[config.mk]
export PLATFORM = asap7
export DESIGN_NAME = execute_stage_unit_flat
export DESIGN_NICKNAME = d
export VERILOG_FILES = /design/src/rtl/execute_stage_unit_if.sv /design/src/rtl/execute_stage_unit.sv /design/src/flat_wrapper.sv
export SDC_FILE = /design/constraint.sdc
export NUM_CORES = 2
export LEC_CHECK = 0
export ABC_AREA = 1
export BUFFER_PORTS_ARGS = -buffer_cell BUFx2_ASAP7_75t_R
export CAP_MARGIN = 20
export CELL_PAD_IN_SITES_DETAIL_PLACEMENT = 2
export CELL_PAD_IN_SITES_GLOBAL_PLACEMENT = 2
export CORE_MARGIN = 1.2
export CORE_UTILIZATION = 39
export CORNER = WC
export CTS_BUF_LIST = BUFx4_ASAP7_75t_R BUFx8_ASAP7_75t_R
export CTS_CLUSTER_SIZE = 30
export DETAILED_ROUTE_END_ITERATION = 10
export HOLD_SLACK_MARGIN = 5.0
export PLACE_DENSITY_LB_ADDON = 0.1
export SYNTH_ARGS = -nofsm -noshare
export SYNTH_HDL_FRONTEND = slang
export SYNTH_SLANG_ARGS = --single-unit
[constraint.sdc]
# times in ps, capacitances in fF
create_clock -name clock -period 830 [get_ports clock]
set_clock_uncertainty 10 [all_clocks]
set_input_delay 41.5 -clock clock [delete_from_list [all_inputs] [get_ports clock]]
set_output_delay 41.5 -clock clock [all_outputs]
set_load 0.5 [all_outputs]
[src/rtl/execute_stage_unit_if.sv]
// Execute stage bus: groups every execute-stage signal except clock and reset.
//   Inputs to the stage : flush, pc, readData1, readData2, immediateValue,
//                         func3, func7, pcUpdate, aluSrc1, aluSrc2,
//                         aluOperation, pcAdderSrc
//   Outputs of the stage: aluResult, storeData, branchTarget, branchTaken, stall
// master = the pipeline side that drives the decoded instruction,
// slave  = the execute stage itself.
interface execute_stage_unit_if;
  logic        flush;
  logic [31:0] pc;
  logic [31:0] readData1;
  logic [31:0] readData2;
  logic [31:0] immediateValue;
  logic [2:0]  func3;
  logic [6:0]  func7;
  logic        pcUpdate;
  logic [1:0]  aluSrc1;
  logic [1:0]  aluSrc2;
  logic [2:0]  aluOperation;
  logic        pcAdderSrc;
  logic [31:0] aluResult;
  logic [31:0] storeData;
  logic [31:0] branchTarget;
  logic        branchTaken;
  logic        stall;

  modport master (
    output flush, pc, readData1, readData2, immediateValue, func3, func7,
           pcUpdate, aluSrc1, aluSrc2, aluOperation, pcAdderSrc,
    input  aluResult, storeData, branchTarget, branchTaken, stall
  );

  modport slave (
    input  flush, pc, readData1, readData2, immediateValue, func3, func7,
           pcUpdate, aluSrc1, aluSrc2, aluOperation, pcAdderSrc,
    output aluResult, storeData, branchTarget, branchTaken, stall
  );
endinterface

[src/rtl/execute_stage_unit.sv]
// Execute stage of the RV32IM pipeline.
//   clock : rising-edge clock
//   reset : synchronous, active-high; forces every output to 0 while high
//   bus   : execute_stage_unit_if.slave carrying the decoded instruction
//           (operands, control) in and aluResult/storeData/branchTarget/
//           branchTaken/stall out.
// Plain ALU, branch compare and target generation are combinational. RV32M
// ops run on an iterative unit (32 shift-add or restoring-subtract steps on
// operand magnitudes, sign fixed up at the end) that stalls upstream while busy.
module execute_stage_unit #(
  parameter bit ENABLE_MULDIV    = 1'b1,
  parameter bit FAST_DIV_BY_ZERO = 1'b1
) (
  input logic                  clock,
  input logic                  reset,
  execute_stage_unit_if.slave  bus
);

  typedef enum logic [1:0] {IDLE, BUSY, DONE} state_t;

  state_t      state;
  state_t      stateNext;
  logic [4:0]  counter;
  logic [2:0]  opFunc3;
  logic [31:0] operand;
  logic [31:0] accHi;
  logic [31:0] accLo;
  logic        signA;
  logic        signB;

  logic [31:0] src1;
  logic [31:0] src2;
  logic [4:0]  shamt;
  logic        altFunc;
  logic [31:0] aluValue;
  logic        branchCond;
  logic        isMOp;
  logic        issue;
  logic        signedA;
  logic        signedB;
  logic        negA;
  logic        negB;
  logic [31:0] absA;
  logic [31:0] absB;
  logic        divByZero;
  logic [32:0] mulSum;
  logic [32:0] divShifted;
  logic [32:0] divDiff;
  logic [63:0] product;
  logic [31:0] quotient;
  logic [31:0] remainder;
  logic [31:0] mulDivResult;

  // Operand multiplexers feeding the ALU and the branch comparator.
  always_comb begin
    src1 = '0;
    src2 = 32'd4;
    case (bus.aluSrc1)
      2'b00:   src1 = bus.readData1;
      2'b01:   src1 = bus.pc;
      default: src1 = '0;
    endcase
    case (bus.aluSrc2)
      2'b00:   src2 = bus.readData2;
      2'b01:   src2 = bus.immediateValue;
      default: src2 = 32'd4;
    endcase
  end

  assign shamt = src2[4:0];

  // Single-cycle ALU. func7[5] means SUB/SRA for R-type but only SRAI for
  // I-type, since an I-type ADDI carries immediate bits in that position.
  always_comb begin
    aluValue = src1 + src2;
    altFunc  = 1'b0;
    case (bus.aluOperation)
      3'b001, 3'b010: begin
        altFunc = bus.func7[5] &&
                  ((bus.aluOperation == 3'b001) || (bus.func3 == 3'b101));
        case (bus.func3)
          3'b000:  aluValue = altFunc ? (src1 - src2) : (src1 + src2);
          3'b001:  aluValue = src1 << shamt;
          3'b010:  aluValue = {31'b0, $signed(src1) < $signed(src2)};
          3'b011:  aluValue = {31'b0, src1 < src2};
          3'b100:  aluValue = src1 ^ src2;
          3'b101:  aluValue = altFunc ? $unsigned($signed(src1) >>> shamt)
                                      : (src1 >> shamt);
          3'b110:  aluValue = src1 | src2;
          default: aluValue = src1 & src2;
        endcase
      end
      3'b100:  aluValue = src2;
      default: aluValue = src1 + src2;
    endcase
  end

  // Conditional branch compare; the two reserved func3 codes never branch.
  always_comb begin
    branchCond = 1'b0;
    case (bus.func3)
      3'b000:  branchCond = (src1 == src2);
      3'b001:  branchCond = (src1 != src2);
      3'b100:  branchCond = ($signed(src1) <  $signed(src2));
      3'b101:  branchCond = ($signed(src1) >= $signed(src2));
      3'b110:  branchCond = (src1 <  src2);
      3'b111:  branchCond = (src1 >= src2);
      default: branchCond = 1'b0;
    endcase
  end

  assign isMOp = (bus.aluOperation == 3'b001) && (bus.func7 == 7'b0000001);
  assign issue = ENABLE_MULDIV && (state == IDLE) && isMOp && !bus.flush;

  // Operand signedness by M-op: MUL/MULH/DIV/REM are signed on both sides,
  // MULHSU only on rs1, the U variants on neither.
  always_comb begin
    signedA = 1'b0;
    signedB = 1'b0;
    case (bus.func3)
      3'b000, 3'b001, 3'b100, 3'b110: begin
        signedA = 1'b1;
        signedB = 1'b1;
      end
      3'b010:  signedA = 1'b1;
      default: ;
    endcase
  end

  assign negA      = signedA && bus.readData1[31];
  assign negB      = signedB && bus.readData2[31];
  assign absA      = negA ? (32'd0 - bus.readData1) : bus.readData1;
  assign absB      = negB ? (32'd0 - bus.readData2) : bus.readData2;
  assign divByZero = bus.func3[2] && (bus.readData2 == 32'd0);

  // One iteration step: accLo holds the multiplier (shifted out LSB first)
  // or the dividend (shifted out MSB first, quotient bits shifted in).
  assign mulSum     = {1'b0, accHi} + (accLo[0] ? {1'b0, operand} : 33'd0);
  assign divShifted = {accHi, accLo[31]};
  assign divDiff    = divShifted - {1'b0, operand};

  // State register.
  always_ff @(posedge clock) begin
    if (reset) begin
      state <= IDLE;
    end else begin
      state <= stateNext;
    end
  end

  // Next state; flush overrides any advance.
  always_comb begin
    stateNext = state;
    case (state)
      IDLE: begin
        if (issue) begin
          stateNext = (divByZero && FAST_DIV_BY_ZERO) ? DONE : BUSY;
        end
      end
      BUSY: begin
        if (counter == 5'd31) begin
          stateNext = DONE;
        end
      end
      default: stateNext = IDLE;
    endcase
    if (bus.flush) begin
      stateNext = IDLE;
    end
  end

  // Mul/div datapath. For a zero divisor signB is forced equal to signA, so
  // the all-ones quotient stays positive and the remainder regains the
  // dividend's sign; this gives the architectural result on both the fast
  // path and the iterated path with no extra special casing at the output.
  always_ff @(posedge clock) begin
    if (reset) begin
      counter <= '0;
      opFunc3 <= '0;
      operand <= '0;
      accHi   <= '0;
      accLo   <= '0;
      signA   <= 1'b0;
      signB   <= 1'b0;
    end else if (issue) begin
      counter <= '0;
      opFunc3 <= bus.func3;
      signA   <= negA;
      signB   <= divByZero ? negA : negB;
      if (bus.func3[2]) begin
        operand <= absB;
        if (divByZero && FAST_DIV_BY_ZERO) begin
          accHi <= absA;
          accLo <= '1;
        end else begin
          accHi <= '0;
          accLo <= absA;
        end
      end else begin
        operand <= absA;
        accHi   <= '0;
        accLo   <= absB;
      end
    end else if ((state == BUSY) && !bus.flush) begin
      counter <= counter + 5'd1;
      if (opFunc3[2]) begin
        accHi <= divDiff[32] ? divShifted[31:0] : divDiff[31:0];
        accLo <= {accLo[30:0], ~divDiff[32]};
      end else begin
        accHi <= mulSum[32:1];
        accLo <= {mulSum[0], accLo[31:1]};
      end
    end
  end

  // Sign correction of the finished magnitudes.
  always_comb begin
    product      = (signA ^ signB) ? (64'd0 - {accHi, accLo}) : {accHi, accLo};
    quotient     = (signA ^ signB) ? (32'd0 - accLo) : accLo;
    remainder    = signA ? (32'd0 - accHi) : accHi;
    mulDivResult = product[31:0];
    case (opFunc3)
      3'b000:                 mulDivResult = product[31:0];
      3'b001, 3'b010, 3'b011: mulDivResult = product[63:32];
      3'b100, 3'b101:         mulDivResult = quotient;
      default:                mulDivResult = remainder;
    endcase
  end

  // Outputs, all held at zero during reset. An M op that is not yet done
  // (or any M op when the unit is disabled) reads as 0.
  always_comb begin
    bus.aluResult    = '0;
    bus.storeData    = '0;
    bus.branchTarget = '0;
    bus.branchTaken  = 1'b0;
    bus.stall        = 1'b0;
    if (!reset) begin
      bus.storeData    = bus.readData2;
      bus.branchTarget = bus.pcAdderSrc
                         ? ((bus.readData1 + bus.immediateValue) & ~32'd1)
                         : (bus.pc + bus.immediateValue);
      bus.branchTaken  = bus.pcUpdate &&
                         ((bus.aluOperation == 3'b011) ? branchCond : 1'b1);
      bus.stall        = !bus.flush &&
                         ((state == BUSY) ||
                          ((state == IDLE) && isMOp && ENABLE_MULDIV));
      if (state == DONE) begin
        bus.aluResult = mulDivResult;
      end else if (!isMOp) begin
        bus.aluResult = aluValue;
      end
    end
  end

endmodule

[src/flat_wrapper.sv]
// flat-port wrapper written by rule: the top's interface ports become plain ports
module execute_stage_unit_flat 
#(
  parameter bit ENABLE_MULDIV    = 1'b1,
  parameter bit FAST_DIV_BY_ZERO = 1'b1
)
  (clock, reset, bus_flush, bus_pc, bus_readData1, bus_readData2, bus_immediateValue, bus_func3, bus_func7, bus_pcUpdate, bus_aluSrc1, bus_aluSrc2, bus_aluOperation, bus_pcAdderSrc, bus_aluResult, bus_storeData, bus_branchTarget, bus_branchTaken, bus_stall);
  execute_stage_unit_if bus_i ();
  input logic clock;
  input logic reset;
  input wire logic [$bits(bus_i.flush)-1:0] bus_flush;
  input wire logic [$bits(bus_i.pc)-1:0] bus_pc;
  input wire logic [$bits(bus_i.readData1)-1:0] bus_readData1;
  input wire logic [$bits(bus_i.readData2)-1:0] bus_readData2;
  input wire logic [$bits(bus_i.immediateValue)-1:0] bus_immediateValue;
  input wire logic [$bits(bus_i.func3)-1:0] bus_func3;
  input wire logic [$bits(bus_i.func7)-1:0] bus_func7;
  input wire logic [$bits(bus_i.pcUpdate)-1:0] bus_pcUpdate;
  input wire logic [$bits(bus_i.aluSrc1)-1:0] bus_aluSrc1;
  input wire logic [$bits(bus_i.aluSrc2)-1:0] bus_aluSrc2;
  input wire logic [$bits(bus_i.aluOperation)-1:0] bus_aluOperation;
  input wire logic [$bits(bus_i.pcAdderSrc)-1:0] bus_pcAdderSrc;
  output wire logic [$bits(bus_i.aluResult)-1:0] bus_aluResult;
  output wire logic [$bits(bus_i.storeData)-1:0] bus_storeData;
  output wire logic [$bits(bus_i.branchTarget)-1:0] bus_branchTarget;
  output wire logic [$bits(bus_i.branchTaken)-1:0] bus_branchTaken;
  output wire logic [$bits(bus_i.stall)-1:0] bus_stall;
  assign bus_i.flush = bus_flush;
  assign bus_i.pc = bus_pc;
  assign bus_i.readData1 = bus_readData1;
  assign bus_i.readData2 = bus_readData2;
  assign bus_i.immediateValue = bus_immediateValue;
  assign bus_i.func3 = bus_func3;
  assign bus_i.func7 = bus_func7;
  assign bus_i.pcUpdate = bus_pcUpdate;
  assign bus_i.aluSrc1 = bus_aluSrc1;
  assign bus_i.aluSrc2 = bus_aluSrc2;
  assign bus_i.aluOperation = bus_aluOperation;
  assign bus_i.pcAdderSrc = bus_pcAdderSrc;
  assign bus_aluResult = bus_i.aluResult;
  assign bus_storeData = bus_i.storeData;
  assign bus_branchTarget = bus_i.branchTarget;
  assign bus_branchTaken = bus_i.branchTaken;
  assign bus_stall = bus_i.stall;
  execute_stage_unit #(.ENABLE_MULDIV(ENABLE_MULDIV), .FAST_DIV_BY_ZERO(FAST_DIV_BY_ZERO)) u_core (.clock(clock), .reset(reset), .bus(bus_i));
endmodule
==> flow_summary.toml <==
[setup_path]
start_kind = "input pin"
worst-setup-path-type = "in2out"
crit_arrival_ps = 782
setup.worst_path.end_class = "output port"
required_ps = 779
worstPathMaxFanout = 6

[synthesis]
synthFlopType = "DFFHQNx1"
yosys.area.top_type = "OAI21x1"
yosysWarnings = 1
ys_ff_latch = 108
yosys.area.top_type_share_pct = 13.19
synth_nets = 5670
synth-seq-area-share_pct = 5.627
avgSynthCellArea_um2 = 0.1016
post_synth_num_cell_types = 46
postSynth.asyncResetShare_pct = 0
syn_area_um2 = 559.7
synthCells = 5511
synth.area.top_cells = "OAI21x1 (13%), AOI21x1 (12%), NAND2x1 (9.8%)"

[clock_network]
cts_tree = "built"
path_clk_slew_ps = 34
clock_sinks = 108
root_buffer = "BUFx8"
htreeDepth = 3
clock_path_buffers = 2
clk_latency_ps = 91
numCtsBuffers = 9

[sta]
setup_viol_count_final = 1
fin_ws_ps = -3.575
post-route-period-util_pct = 100.4
hold_viol = 0
max_freq_ghz = 1.200
hold_ws_ps = 14.89
slew_headroom_pct = 10.78
finalCriticalPeriod_ps = 833.6
rsz0062_at_grt = "yes"
worst_slew_pin_slew_ps = 285.5
timing.final.max_slew_violations = 0

[routing]
m4_length_um = 2264
drt_pass1_iterations = 6
num_vias = 55310
viasPerCell = 8.752
totalWireLength_um = 26000
wl_m3_um = 13560
drt_iter0_markers = 834
remaining_drc_errors = 0
antenna_left = 0
drt-m2-wl_um = 8788
routedWlPerCell_um = 4.114
top_layer = "M7"

[status]
violations = "setup timing"
status = "complete, but fails checks"

[cells_and_area]
area_delta_synth_final_pct = 9.345
layout-drive-gt1-share_pct = 31.21
nNetsFinal = 6126
num-fill-cells = 10340
antennaDiodeCount = 0

[grt]
grtUsageTotal_pct = 18.42
grt_pass1_vias = 48550
gr-total-overflow = 0
grt_pass1_wl_um = 34820
grt_start_max_net_pins = 72

[placement]
preCtsSetupSlack_ps = -33.45
gp_congestion = 0.6754
hpwl_um = 22420
portBuffers = 247

[job]
maxCapViolCount = 0

[power_and_ir_drop]
power.density_nw_per_um2 = 1340
p_leak_nw = 8215
total_power_mw = 0.8199
vdd_drop_max_mv = 0.8655

[floorplan]
dieWidth_um = 40.28
rows = 139
core-area_um2 = 1419
die_y_um = 40.28
start_util_pct = 39.45
die_area_um2 = 1623
io_pins = 248

[worst_hold_path]
hold_class = "in2reg"
## path summary, 6_finish.rpt
| check | slack (ps) | cells past startpoint | end | startpoint |
|---|---|---|---|---|
| worst min register to register | 83 | 1 | u_core.state[1]$_SDFFE_PP0P_ | u_core.state[0]$_SDFFE_PP0P_ |
| worst max register to register | 29 | 18 | u_core.accHi[13]$_SDFFE_PP0P_ | u_core.accLo[31]$_SDFFE_PP0P_ |
| worst min-delay path | 15 | 3 | u_core.accHi[17]$_SDFFE_PP0P_ | reset |
| worst max-delay path | -4 | 21 | bus_aluResult[22] | bus_aluSrc2[0] |
## cells in the mapped netlist (3+ instances only)
cell and instances:
FAx1 9, AOI22x1 39, AOI221x1 12, XOR2x2 228, BUFx3 17, OR3x1 74
NOR3x1 10, NAND3x1 84, INVx2 11, BUFx6f 6, AO32x1 22, AO21x1 481
AND2x2 354, OAI21x1 633, AND3x1 159, AO22x1 27, AOI211x1 10, MAJx2 24
AND5x1 14, OR2x2 23, OR4x1 3, OA21x2 239, OA22x2 7, AOI21x1 594
BUFx12f 7, NAND2x1 628, DFFHQNx1 108, NOR2x2 19, INVx1 628, NAND2x2 33
BUFx2 256, NOR2x1 549, OA211x2 25, OAI22x1 30, AND4x1 32, XNOR2x2 63
AO221x1 37, BUFx4f 5
## routing by layer
layer / track usage (%) / up-vias
M1: - / 19400
M2: 37.28 / 32010
M3: 41.64 / 3349
M4: 3.874 / 543
M5: 5.762 / 6
M6: 0 / 2
M7: 0 / -
## metrics by stage
step | utilization [%] | instances | TNS, ps | area (um2)
detailed placement | 42.16 | 6224 | -50.44 | 598.1
CTS | 42.50 | 6255 | -1.365 | 603.0
finish | 43.14 | 6320 | -3.575 | 612.0
floorplan | - | 5511 | 0 | 559.7
global route | 43.14 | 6320 | -23.19 | 612.0
global placement | 42.16 | 6224 | -28.29 | 598.1
## where the power goes
part | internal, mW | switching [mW]
clock network | 0.0351 | 0.0532
registers | 0.121 | 0.000119
logic | 0.221 | 0.381
total | 0.377 | 0.434
## what timing repair did
item                       CTS  global route
gates cloned                 1             2
pin swaps                    9            53
hold buffers                 2             0
hold endpoints to repair     1             0
resized for setup           16            84
setup buffers               12            63
setup endpoints to repair   16            47
## layout make-up
cell class | instances | area [um2] | area share (%)
Inverter | 641 | 28.62 | 4.677
Clock inverter | 6 | 1.283 | 0.2097
Tap cell | 348 | 10.15 | 1.658
Multi-Input combinational cell | 4466 | 478.7 | 78.23
Sequential cell | 108 | 31.55 | 5.156
Clock buffer | 10 | 1.677 | 0.2740
Timing Repair Buffer | 741 | 59.92 | 9.792
## critical path: stages
cell,delay [ps]
BUFx4f,31
NOR2x2,30
BUFx4,54
BUFx2,33
NAND2x1,14
NAND2x1,30
BUFx2,44
XNOR2x2,77
NAND2x1,33
NOR2x1,27
NAND2x1,30
AOI21x1,37
OAI21x1,39
INVx1,23
OAI21x1,21
AOI21x1,18
OAI21x1,37
AOI21x1,23
OAI21x1,44
AOI21x1,41
BUFx2,44
## layout by cell type (no fill, tap or decap), drive strengths merged, types with 14 or more instances in the layout
cell type  netlist  final
BUF            296    751
NAND2          661    661
INV            641    644
OAI21          633    633
AOI21          594    594
NOR2           568    568
AO21           481    481
AND2           354    354
OA21           239    239
XOR2           228    228
AND3           159    159
DFFHQN         108    108
NAND3           84     84
OR3             74     74
XNOR2           63     63
AOI22           39     39
AO221           37     37
AND4            32     32
OAI22           30     30
AO22            27     27
OA211           25     25
MAJ             24     24
OR2             23     23
AO32            22     22
AND5            14     14
## kinds of logic after synthesis
group           count (synthesis)  share of synthesized area (%)
xor+xnor                      291                          8.339
fa+ha+maj                      33                         0.8910
buf+inv                       937                          9.353
compound gates               2158                          42.84
flops                         108                          5.627
simple gates                 1984                          32.95
## registers in the layout, summed over array words and instances (netlist names)
register,cells
u_core.accHi,32
u_core.accLo,32
u_core.counter,5
u_core.opFunc3,3
u_core.operand,32
u_core.signA,1
u_core.signB,1
u_core.state,2
No activity file was read; power rests on OpenSTA's default activity.
